<file path="src/rtl/fetch_controller.sv">
// fetch_controller: sequences the instruction_fetch stage (boot hold, hazard
// stalls, imem wait states, branch redirects) and reports memory timeouts.
module fetch_controller #(
  parameter int unsigned BOOT_CYCLES = 2,
  parameter int unsigned TIMEOUT     = 16
) (
  input  logic        clk,
  input  logic        rst,
  input  logic        hazard,
  input  logic        branch_taken_in,
  input  logic [31:0] branch_adr_in,
  input  logic        imem_ready,
  output logic        freeze,
  output logic        branch_taken,
  output logic [31:0] branch_adr,
  output logic        flush,
  output logic        if_valid,
  output logic        mem_error,
  output logic [15:0] stall_count
);

  localparam int unsigned CNT_W   = 8;
  localparam int unsigned STALL_W = 16;
  localparam int unsigned ADR_W   = 32;

  localparam logic [CNT_W-1:0]   BOOT_LAST    = CNT_W'(BOOT_CYCLES - 1);
  localparam logic [CNT_W-1:0]   TIMEOUT_LAST = CNT_W'(TIMEOUT - 1);
  localparam logic [STALL_W-1:0] STALL_MAX    = {STALL_W{1'b1}};

  typedef enum logic [1:0] {
    ST_BOOT  = 2'd0,
    ST_RUN   = 2'd1,
    ST_ERROR = 2'd2
  } state_t;

  state_t             state;
  logic [CNT_W-1:0]   boot_cnt;
  logic [CNT_W-1:0]   wait_cnt;

  // State, boot/wait counters and saturating stall counter.
  always_ff @(posedge clk) begin
    if (rst) begin
      state       <= ST_BOOT;
      boot_cnt    <= '0;
      wait_cnt    <= '0;
      stall_count <= '0;
    end else begin
      case (state)
        ST_BOOT: begin
          boot_cnt <= boot_cnt + CNT_W'(1);
          if (boot_cnt == BOOT_LAST) begin
            state <= ST_RUN;
          end
        end
        ST_RUN: begin
          // Branch or a ready word ends the wait window.
          if (imem_ready || branch_taken_in) begin
            wait_cnt <= '0;
          end else begin
            wait_cnt <= wait_cnt + CNT_W'(1);
            if (wait_cnt == TIMEOUT_LAST) begin
              state <= ST_ERROR;
            end
          end
          if (freeze && (stall_count != STALL_MAX)) begin
            stall_count <= stall_count + STALL_W'(1);
          end
        end
        ST_ERROR: begin
          state <= ST_ERROR;
        end
        default: begin
          state <= ST_BOOT;
        end
      endcase
    end
  end

  // Stage control outputs; branch has priority over hazard over memory wait.
  always_comb begin
    freeze       = 1'b1;
    branch_taken = 1'b0;
    branch_adr   = '0;
    flush        = 1'b0;
    if_valid     = 1'b0;
    mem_error    = 1'b0;
    case (state)
      ST_RUN: begin
        branch_taken = branch_taken_in;
        branch_adr   = branch_taken_in ? branch_adr_in : ADR_W'(0);
        flush        = branch_taken_in;
        freeze       = !branch_taken_in && (hazard || !imem_ready);
        if_valid     = imem_ready && !hazard && !branch_taken_in;
      end
      ST_ERROR: begin
        mem_error = 1'b1;
      end
      default: begin
        freeze = 1'b1;
      end
    endcase
  end

endmodule

</file>
<file path="config.mk">
export PLATFORM = asap7
export DESIGN_NAME = fetch_controller
export DESIGN_NICKNAME = d
export VERILOG_FILES = /design/src/rtl/fetch_controller.sv
export SDC_FILE = /design/constraint.sdc
export NUM_CORES = 1
export LEC_CHECK = 0
export BUFFER_PORTS_ARGS = -buffer_cell BUFx3_ASAP7_75t_R
export CAP_MARGIN = 20
export CORE_ASPECT_RATIO = 1.25
export CORE_MARGIN = 0.75
export CORE_UTILIZATION = 45
export CORNER = BC
export CTS_CLUSTER_SIZE = 10
export DETAILED_ROUTE_END_ITERATION = 8
export PLACE_DENSITY = 0.76
export SLEW_MARGIN = 0
export SYNTH_ARGS = -nofsm -noshare
export SYNTH_HDL_FRONTEND = slang
export SYNTH_SLANG_ARGS = --single-unit
</file>
<file path="constraint.sdc">
# times in ps, capacitances in fF
create_clock -name clk -period 540 [get_ports clk]
set_input_delay 27 -clock clk [delete_from_list [all_inputs] [get_ports clk]]
set_output_delay 27 -clock clk [all_outputs]
set_load 1 [all_outputs]
</file>
Yosys cells after proc, flatten, opt, wreduce, memory -nomap -nowiden
Cells that the tools add are included.
{ "classes": {"addsub": 3, "n_mul": 0, "n_div": 0, "magnitude_cmp": 0, "eq_ne": 8, "n_shift": 0, "n_mux": 11, "n_bitwise": 0, "reduce_logical": 12} }
{ "ops": {"columns": ["op", "n"], "rows": [
  ["$mux W32", 2],
  ["$add A16 B1 Y16 const B", 1],
  ["$add A8 B1 Y8 const B", 2],
  ["$ne A16 B16 Y1 const B", 1],
  ["$eq A8 B1 Y1 const B", 1],
  ["$eq A8 B4 Y1 const B", 1],
  ["$mux W8", 1],
  ["$mux W2", 3],
  ["$ne A2 B2 Y1 const B", 3],
  ["$pmux W2 S3", 1],
  ["$logic_and A1 B1 Y1", 4],
  ["$mux W1", 4],
  ["$logic_not A1 Y1", 3],
  ["$reduce_and A3 Y1", 1],
  ["$eq A2 B1 Y1 const B", 1],
  ["$eq A2 B2 Y1 const B", 1],
  ["$logic_not A2 Y1", 1],
  ["$logic_or A1 B1 Y1", 2],
  ["$reduce_and A2 Y1", 1]
]} }
{ "word_totals": {"regBits": 34, "latchBits": 0, "ramBits": 0, "mem_bits_ro": 0, "inputBits": 37, "out_inout_bits": 53, "word_cells": 38, "n_memories": 0} }

Longest topological paths before layout
Gate-level depths: netlist of the first run.
{ "logic_depth": {"ltp_word": 6, "depth_mapped": 7, "ltp_nobuf": 5} }

Worst setup path before layout of the first run
OpenSTA, ideal clock, no wires.
{ "synth_timing": {"path_kind": "register to register", "from": "register stall_count[7]", "to": "register stall_count[14]", "setup_time_ps": 15.4, "arrival_time_ps": 187.9, "t_required_ps": 524.6, "slack_ps": 336.6, "path_stages_with_launch": 7, "path_buffers": 1, "synth_period_minus_slack_ps": 203.4, "cell_sequence": "DFFHQNx1 OR4x1 BUFx6f OR3x1 OR5x1 OR4x1 NAND2x1"} }
{ "synth_between": {"elab_chain_cells": 3, "elab_cells_between_ends": 4, "cone_classes": "add/sub: 1; eq/ne: 1; reduce/logical: 2"} }
{ "synth_lines": {"columns": ["element", "line", "rtl"], "rows": [
  ["start, declared", "19", "output logic [15:0] stall_count"],
  ["start signal, assigned", "66", "stall_count <= stall_count + STALL_W'(1);"],
  ["branches (longest 3 deep; another with $add A16 B1 Y16)", null, null]
]} }
Parallel ways; which one is timed is not known.
A chain may end at the register's enable or synchronous reset.

Final worst setup path of the first run
{ "layout_timing": {"from": "register state[0]", "to": "output branch_adr[20]"} }
{ "layout_between": {"elab_chain_cells": 2} }
{ "layout_lines": {"columns": ["element", "line", "rtl"], "rows": [
  ["start, declared", "36", "state_t state;"],
  ["start signal, assigned", "43", "state <= ST_BOOT;"],
  ["start signal, assigned", "52", "state <= ST_RUN;"],
  ["start signal, assigned", "62", "state <= ST_ERROR;"],
  ["$eq A2 B1 Y1", "87", "case (state)"],
  ["$mux W32", "87", null],
  ["end, declared", "15", "output logic [31:0] branch_adr,"]
]} }
No other way between the ends.

==> results.py, run 1 <==
metrics = {
    "status": {
        "status": "finished clean",
    },
    "placement": {
        "dpl.hpwl_um": 465,
        "gp_congestion": 0.553,
        "portBuffers": 89,
        "pre_cts_slack_ps": 323,
        "dpl_cell_area_um2": 36.3,
        "dp.cells": 368,
    },
    "pwr": {
        "power.share.clock": 0.213,
        "p_seq_frac": 0.406,
        "p_int_uw": 207,
        "leakage_uw": 0.0257,
        "power.switching_uw": 92.4,
        "comb_power_share": 0.381,
        "switching_share": 0.308,
        "p_per_area_nw_per_um2": 8060,
        "ir_worst_vdd_uv": 2070,
    },
    "drt": {
        "drtIter0Drc": 20,
        "finalWirelength_um": 579,
        "vias": 2293,
        "drt-pass1-iter-count": 2,
        "drc_errors": 0,
        "viasPerCell": 6.08,
        "ant_nets": 0,
        "wire_per_inst_um": 1.54,
    },
    "yosys": {
        "ys.flop_type": "DFFHQNx1",
        "synth_seq_cells": 34,
        "synth.area.top_cells": "DFFHQNx1 (36%), AND2x2 (12%), AND3x1 (5.1%), NAND2x1 (4.5%), OR4x1 (4.5%)",
        "yosys.cell_types.count": 27,
        "synth_nets": 262,
        "seq_area_frac_synth": 0.360,
        "ys_top_cells_by_count": "AND2x2 (39), DFFHQNx1 (34), INVx1 (26)",
        "synthArstFlopShare": 0,
        "synth_largest_area_cell": "DFFHQNx1",
        "syn_area_per_cell_um2": 0.122,
        "syn_inst": 225,
        "synth.cell_area_um2": 27.5,
        "synth.most_common_cell": "AND2x2",
        "yosysWarningCount": 1,
        "synth_top_area_frac": 0.360,
    },
    "setup_path": {
        "path_cells": "INVx1 -> AND3x1 -> AND2x2 -> BUFx3",
        "reg2reg_slack_ps": 319,
        "cp-start-kind": "register",
        "r2r_cells": 5,
        "arrival_ps": 233,
        "required_ps": 513,
        "cpPeakStageDelay_ps": 76,
        "endpoint_kind": "primary output",
        "critical-path-slowest-cell": "AND3x1",
        "crit_fanout": 34,
        "path_class": "reg -> out",
        "rr_endpoint": "stall_count[12]$_SDFFE_PP0P_",
        "reg2reg_from": "stall_count[7]$_SDFFE_PP0P_",
    },
    "sta": {
        "max-slew-margin-rel": 0.520,
        "clock_skew_ps": 3.02,
        "worst_slew_pin_slew_ps": 154,
        "period_minus_slack_ps": 260,
        "fmax_ghz": 3.84,
        "hold_ws_ps": 11.2,
        "setup_viol_count_final": 0,
        "final.setup.tns_ps": 0,
        "rsz0062_at_grt": "no",
        "report.final.slew_viol_count": 0,
        "finalHoldViolCount": 0,
        "finalCritPeriodShare": 0.482,
        "setup_ws_ps": 280,
    },
    "hold_path": {
        "holdCritStartpoint": "rst",
        "hp-class": "in -> reg",
        "whs_path_depth": 3,
        "hold_path_end": "state[0]$_SDFFE_PP0P_",
    },
    "global_route": {
        "grt_pass1_wl_um": 954,
        "grt_max_degree": 35,
        "track_usage": 0.0869,
        "grt_overflow": 0,
        "grt_pass1_vias": 2217,
    },
    "floorplanning": {
        "start_util": 0.457,
        "core_area_um2": 60.2,
        "rows": 32,
        "die_w_um": 8.49,
        "die-area_um2": 87.0,
        "die_y_um": 10.2,
        "pin_count": 90,
    },
    "clocking": {
        "htreeDepth": 2,
        "cts_made_buffers": 5,
        "clkLatencyLatePin_ps": 38,
        "cts_root_buffer": "BUFx2",
        "cts.sinks": 34,
        "cts_tree": "done",
        "max-clock-path-buffers": 2,
        "cts_resized": 0,
        "clk_pin_slew_ps": 24,
    },
    "cells_and_area": {
        "drive_above_1_share": 0.514,
        "syn2layout_area_growth_pct": 35.2,
        "antennaDiodeCount": 0,
        "nNetsFinal": 349,
        "fin_area_um2": 37.2,
        "stdcell_count": 377,
    },
    "job": {
        "drv_cap": 0,
    },
}
[cells in the final DEF (no fill, tap or decap), types with 7 or more instances in the layout]
master,instances
AND2x2,39
BUFx2,7
INVx1,26
BUFx3,89
DFFHQNx1,34
NAND2x1,14
OR4x1,12
OR5x1,7
AND3x1,16
OA211x2,8
OAI21x1,9
OR3x1,13
[layer usage]
| layer | GRT usage | routed length (um) |
|---|---|---|
| M6 | 0 | 0 |
| M7 | 0 | 0 |
| M2 | 0.172 | 196 |
| M5 | 0.0607 | 63 |
| M4 | 0.0243 | 36 |
| M3 | 0.170 | 282 |
[worst max-delay path, delay by kind of cell, from the launching register on]
family | cells | cell delay, ps
DFF | 1 | 48
and+or+nand+nor | 2 | 107
buffers and inverters | 2 | 30
[power by group through the flow]
stage | combinational, uW | sequential, uW | clock (uW)
6_report | 114 | 122 | 63.9
4_1_cts | 115 | 122 | 64.3
5_1_grt | 119 | 123 | 67.6
3_3_place_gp | 113 | 126 | 0
2_1_floorplan | 77.0 | 124 | 0
3_5_place_dp | 114 | 126 | 0
[area by class of cell]
class                           count  area [um^2]
Fill cell                         355         23.0
Multi-Input combinational cell    155         15.6
Sequential cell                    34         9.91
Timing Repair Buffer               90         7.86
Tap cell                           64         1.87
Inverter                           26         1.14
Clock buffer                        8        0.787
[cells by family after synthesis]
family,after synthesis,synth area share
buffers and inverters,36,0.0715
xor gates and xnor gates,5,0.0291
and+or+nand+nor,118,0.401
AOI/OAI and AO/OA,32,0.138
DFF,34,0.360
[through the flow]
stage,power (uW),utilization
2_1_floorplan,201,-
3_3_place_gp,239,0.604
5_1_grt,310,0.618
3_5_place_dp,240,0.604
6_report,300,0.618
4_1_cts,301,0.618
[worst max path at each step]
| stage | start | end | slack [ps] | cells after the start |
|---|---|---|---|---|
| final | state[0]$_SDFFE_PP0P_ | branch_adr[20] | 280 | 4 |
| after global routing | state[0]$_SDFFE_PP0P_ | branch_adr[20] | 270 | 4 |
| after CTS | state[0]$_SDFFE_PP0P_ | branch_adr[20] | 283 | 4 |
| after detailed placement | stall_count[7]$_SDFFE_PP0P_ | stall_count[12]$_SDFFE_PP0P_ | 323 | 5 |
| after global placement | stall_count[7]$_SDFFE_PP0P_ | stall_count[12]$_SDFFE_PP0P_ | 325 | 5 |
| after floorplan | stall_count[7]$_SDFFE_PP0P_ | stall_count[14]$_SDFFE_PP0P_ | 337 | 6 |
[sequential cells by signal, indices dropped and copies added, names as in the netlist]
signal	count
state	2
boot_cnt	8
wait_cnt	8
stall_count	16
[timing repair]
item                       CTS  global route
hold buffers                 1             0
setup endpoints to repair    0             0
setup buffers                0             0
hold endpoints to repair     1             0
Note: power is estimated with default switching activity, not from simulation.
==> run 2: changes to the inputs <==
==> constraint.sdc (replaced) <==
# times in ps, capacitances in fF
create_clock -name clk -period 260 [get_ports clk]
set_input_delay 13 -clock clk [delete_from_list [all_inputs] [get_ports clk]]
set_output_delay 13 -clock clk [all_outputs]
set_load 1 [all_outputs]
==> run 2 against run 1 <==
Wire length grew 4.0%. Critical path depth rose by 1. First-iteration DRC count grew 90%. Critical path type is now reg -> reg.
==> results.py, run 2 (synthesis gave the netlist of run 1 again) <==
metrics = {
    "cells_and_area": {
        "final_common_cell": "BUFx3",
        "nNetsFinal": 351,
        "multi_input_comb_area_um2": 15.6,
        "top_register": "stall_count",
        "layout.area.seq_um2": 9.91,
        "syn2layout_area_growth_pct": 37.7,
        "antennaDiodeCount": 0,
        "final_cell_mix": "BUFx3 (90), AND2x2 (39), DFFHQNx1 (34)",
        "largest_reg_flops": 16,
        "final_core_util": 0.629,
        "fin_area_um2": 37.9,
        "reg.largest.list": "stall_count (16), boot_cnt (8), wait_cnt (8)",
        "fill_cells": 345,
        "drive_above_1_share": 0.517,
    },
    "floorplanning": {
        "pin_count": 90,
        "die_w_um": 8.49,
        "die_y_um": 10.2,
        "start_util": 0.457,
        "die-area_um2": 87.0,
        "core_area_um2": 60.2,
        "rows": 32,
    },
    "clocking": {
        "clkLatencyLatePin_ps": 41,
        "postCtsSetupBuffers": 0,
        "ctsHoldBuffers": 2,
        "cts_made_buffers": 5,
        "max-clock-path-buffers": 2,
        "cts_resized": 0,
        "cts_tree": "done",
        "cts_root_buffer": "BUFx2",
        "htreeDepth": 2,
        "clk_pin_slew_ps": 30,
        "cts.sinks": 34,
    },
    "setup_path": {
        "endpoint_kind": "register",
        "required_ps": 293,
        "path_delay_family": "simple AND/OR/NAND/NOR gates",
        "reg2reg_slack_ps": 36,
        "arrival_ps": 257,
        "path_class": "reg -> reg",
        "crit_fanout": 12,
        "cpPeakStageDelay_ps": 51,
        "critical-path-slowest-cell": "DFFHQNx1",
        "cp-start-kind": "register",
        "crit_buf_inv": 0,
        "path_cells": "OR4x1 -> OR3x1 -> NOR2x1 -> NOR3x1 -> AOI211x1",
    },
    "pwr": {
        "ir_worst_vdd_uv": 5190,
        "power_uw": 696,
        "p_per_area_nw_per_um2": 18400,
        "switching_share": 0.290,
        "p_seq_frac": 0.364,
        "comb_power_share": 0.338,
        "power.switching_uw": 202,
        "leakage_uw": 0.0264,
        "power.share.clock": 0.299,
        "p_int_uw": 494,
    },
    "sta": {
        "finalCritPeriodShare": 0.863,
        "clock_skew_ps": 4.89,
        "max-slew-margin-rel": 0.713,
        "setup_viol_count_final": 0,
        "finalHoldViolCount": 0,
        "fmax_ghz": 4.46,
        "final.setup.tns_ps": 0,
        "period_minus_slack_ps": 224,
        "worst_slew_pin_slew_ps": 91.9,
        "rsz0062_at_grt": "no",
        "report.final.slew_viol_count": 0,
    },
    "status": {
        "status": "finished clean",
    },
    "placement": {
        "portBuffers": 89,
        "dpl.hpwl_um": 467,
        "gp_congestion": 0.565,
        "dpl_cell_area_um2": 36.4,
    },
    "drt": {
        "wl_m2_um": 197,
        "finalWirelength_um": 602,
        "drtIter0Drc": 38,
        "ant_nets": 0,
        "wire_per_inst_um": 1.59,
        "vias": 2370,
        "dr_wl_m3_um": 294,
        "drt-pass1-iter-count": 4,
        "wl_m4_um": 39,
        "viasPerCell": 6.25,
        "drc_errors": 0,
    },
    "global_route": {
        "grt_overflow": 0,
        "grt_max_degree": 35,
        "grt_pass1_vias": 2259,
        "grt_pass1_wl_um": 949,
        "track_usage": 0.0879,
    },
    "job": {
        "drv_cap": 0,
    },
    "hold_path": {
        "hp-class": "in -> reg",
    },
}
-- run 2: power by group through the flow --
stage	Sequential [uW]	Clock, uW	Combinational, uW
final	253	208	235
after global routing	255	214	247
after CTS	253	208	237
after detailed placement	261	0	235
after global placement	261	0	234
after floorplan	258	0	160
-- run 2: worst paths after layout --
check             cells past startpoint                          from                            to
setup reg to reg                      5   stall_count[7]$_SDFFE_PP0P_  stall_count[12]$_SDFFE_PP0P_
hold reg to reg                       1  stall_count[15]$_SDFFE_PP0P_  stall_count[15]$_SDFFE_PP0P_
hold / removal                        4                           rst  stall_count[14]$_SDFFE_PP0P_
setup / recovery                      5   stall_count[7]$_SDFFE_PP0P_  stall_count[12]$_SDFFE_PP0P_
-- run 2: routing by layer --
| metal | up-vias | GRT usage | share of wire |
|---|---|---|---|
| M4 | 101 | 0.0238 | 0.065 |
| M6 | 0 | 0 | 0 |
| M7 | - | 0 | 0 |
| M2 | 1176 | 0.160 | 0.33 |
| M1 | 946 | - | - |
| M3 | 147 | 0.174 | 0.49 |
| M5 | 0 | 0.0744 | 0.12 |
-- run 2: tightest hold or removal path, delay by kind of cell --
family	cells	cell delay (ps)
simple gates	2	18
buf+inv	2	25
-- run 2: final cells by class --
type	count	area share
Timing Repair Buffer	92	0.212
Multi-Input combinational cell	155	0.413
Inverter	26	0.0300
Tap cell	64	0.0493
Clock buffer	7	0.0327
Sequential cell	34	0.262
Clock inverter	1	0.00192
-- run 2: through the flow --
| stage | setup WS, ps | instances | hold slack (ps) |
|---|---|---|---|
| after CTS | 38.2 | 379 | 1.85 |
| final | 35.6 | 379 | 1.76 |
| after floorplan | 56.6 | 225 | 25.2 |
| after global routing | 30.1 | 379 | 1.51 |
| after global placement | 44.1 | 369 | 28.2 |
| after detailed placement | 40.4 | 369 | 28.3 |
==> run 3: changes to the inputs <==
--- a/config.mk
+++ b/config.mk
@@ -5,7 +5,7 @@
 export SDC_FILE = /design/constraint.sdc
 export NUM_CORES = 1
 export LEC_CHECK = 0
-export BUFFER_PORTS_ARGS = -buffer_cell BUFx3_ASAP7_75t_R
+export BUFFER_PORTS_ARGS = -buffer_cell BUFx2_ASAP7_75t_R
 export CAP_MARGIN = 20
 export CORE_ASPECT_RATIO = 1.25
 export CORE_MARGIN = 0.75
==> constraint.sdc (replaced) <==
# times in ps, capacitances in fF
create_clock -name clk -period 260 [get_ports clk]
set_input_delay 39 -clock clk [delete_from_list [all_inputs] [get_ports clk]]
set_output_delay 39 -clock clk [all_outputs]
set_load 1 [all_outputs]
==> run 3 against run 2 <==
Clock power fell by 36%. Critical endpoint is now branch_adr[21]. Final area decreased by 4.8%. Count of clock-buffer cells in the layout is 1 higher. Maximum frequency fell by 9.8%. Critical path type is now reg -> out. Clock skew shrank 1.1 ps. Register-to-register slack hardly changed. Combinational power shrank 8%. Worst setup slack got worse by 24 ps.
==> results.py, run 3 (synthesis gave the netlist of run 1 again) <==
metrics = {
    "placement": {
        "dp.cells": 370,
        "pre_cts_slack_ps": 42.0,
        "dpl.hpwl_um": 448,
        "portBuffers": 89,
        "gp_congestion": 0.553,
    },
    "drt": {
        "drt-pass1-iter-count": 4,
        "ant_nets": 0,
        "wl_m4_um": 40,
        "vias": 2298,
        "wl_m2_um": 178,
        "finalWirelength_um": 556,
        "drc_errors": 0,
        "dr_wl_m3_um": 282,
        "wire_per_inst_um": 1.47,
        "viasPerCell": 6.08,
        "drtIter0Drc": 47,
        "top_layer": "M5",
    },
    "cells_and_area": {
        "reg.largest.list": "stall_count (16), boot_cnt (8), wait_cnt (8)",
        "syn2layout_area_growth_pct": 31.1,
        "nNetsFinal": 350,
        "final_common_cell": "BUFx2",
        "final_cell_mix": "BUFx2 (95), AND2x2 (39), DFFHQNx1 (34)",
        "fill_cells": 349,
        "stdcell_count": 378,
        "drive_above_1_share": 0.516,
        "antennaDiodeCount": 0,
        "largest_reg_flops": 16,
        "top_register": "stall_count",
    },
    "clocking": {
        "cts_tree": "done",
        "clkLatencyLatePin_ps": 38,
        "max-clock-path-buffers": 2,
        "cts_resized": 0,
        "postCtsSetupBuffers": 0,
        "clk_pin_slew_ps": 24,
        "ctsHoldBuffers": 0,
        "cts.sinks": 34,
        "cts_made_buffers": 5,
        "htreeDepth": 2,
        "cts_root_buffer": "BUFx2",
    },
    "floorplanning": {
        "die-area_um2": 87.0,
        "die_w_um": 8.49,
        "rows": 32,
        "die_y_um": 10.2,
        "core_area_um2": 60.2,
        "pin_count": 90,
        "start_util": 0.457,
    },
    "sta": {
        "fmax_ghz": 4.02,
        "hold_ws_ps": 15.1,
        "setup_ws_ps": 11.3,
        "finalCritPeriodShare": 0.956,
        "final.setup.tns_ps": 0,
        "setup_viol_count_final": 0,
        "rsz0062_at_grt": "no",
        "finalHoldViolCount": 0,
        "worst_slew_pin_slew_ps": 78.2,
        "max-slew-margin-rel": 0.756,
        "period_minus_slack_ps": 249,
        "report.final.slew_viol_count": 0,
        "clock_skew_ps": 3.81,
    },
    "hold_path": {
        "holdCritStartpoint": "rst",
        "whs_path_depth": 2,
        "hp-class": "in -> reg",
        "hold_path_end": "state[0]$_SDFFE_PP0P_",
    },
    "setup_path": {
        "required_ps": 221,
        "r2r_cells": 5,
        "arrival_ps": 210,
        "endpoint_kind": "primary output",
        "cp-start-kind": "register",
        "reg2reg_slack_ps": 37,
        "crit_fanout": 22,
        "rr_endpoint": "stall_count[12]$_SDFFE_PP0P_",
        "path_class": "reg -> out",
        "reg2reg_from": "stall_count[7]$_SDFFE_PP0P_",
    },
    "pwr": {
        "p_per_area_nw_per_um2": 16700,
        "ir_worst_vdd_uv": 3850,
        "leakage_uw": 0.0234,
    },
    "global_route": {
        "grt_overflow": 0,
        "grt_pass1_vias": 2202,
        "grt_pass1_wl_um": 907,
        "grt_max_degree": 23,
        "track_usage": 0.0816,
    },
    "job": {
        "drv_cap": 0,
    },
    "status": {
        "status": "finished clean",
    },
}
run 3: changes by cell type in the layout (fill, tap and decap cells not counted):
cell and delta:
BUFx12 +1, BUFx24 -2, BUFx6f +1, BUFx2 +88
BUFx4f +1, INVx3 -1, BUFx3 -89
run 3: metal layers:
layer,GRT usage,up-vias
M2,0.153,1126
M6,0,0
M1,-,944
M5,0.0525,0
M3,0.169,141
M4,0.0238,87
M7,0,-
run 3: per-stage QoR:
| stage | util | total power, uW | area (um^2) |
|---|---|---|---|
| after floorplan | - | 418 | 27.5 |
| after CTS | 0.599 | 605 | 36.1 |
| after global routing | 0.599 | 621 | 36.1 |
| after detailed placement | 0.586 | 479 | 35.3 |
| final | 0.599 | 603 | 36.1 |
| after global placement | 0.586 | 478 | 35.3 |
run 3: worst max-delay path: stages, from the launching register on:
cell      delay (ps)
DFFHQNx1          48
INVx1             16
AND3x1            45
BUFx6f            27
AND2x2            18
BUFx2             13
run 3: cell type report:
| class | count | area, um^2 | area share |
|---|---|---|---|
| inverters | 26 | 1.14 | 0.0315 |
| flip-flops and latches | 34 | 9.91 | 0.275 |
| clock buffers | 8 | 0.787 | 0.0218 |
| repair buffers | 91 | 6.72 | 0.186 |
| well taps | 64 | 1.87 | 0.0518 |
| multi-input cells | 155 | 15.6 | 0.433 |
run 3: where the power goes:
| group | leakage, uW | internal [uW] | total, uW | switching, uW |
|---|---|---|---|---|
| sequential | 0.00559 | 229 | 252 | 23.4 |
| clock | 0.000576 | 65.8 | 133 | 67.5 |
| combinational | 0.0172 | 118 | 217 | 98.6 |
run 3: how the worst max path moves through the flow:
stage	start	end	depth (start not counted)
floorplan	stall_count[7]$_SDFFE_PP0P_	stall_count[14]$_SDFFE_PP0P_	6
global placement	stall_count[7]$_SDFFE_PP0P_	stall_count[12]$_SDFFE_PP0P_	5
detailed placement	stall_count[7]$_SDFFE_PP0P_	stall_count[13]$_SDFFE_PP0P_	5
CTS	state[0]$_SDFFE_PP0P_	branch_adr[13]	5
global route	state[0]$_SDFFE_PP0P_	branch_adr[21]	5
finish	state[0]$_SDFFE_PP0P_	branch_adr[21]	5
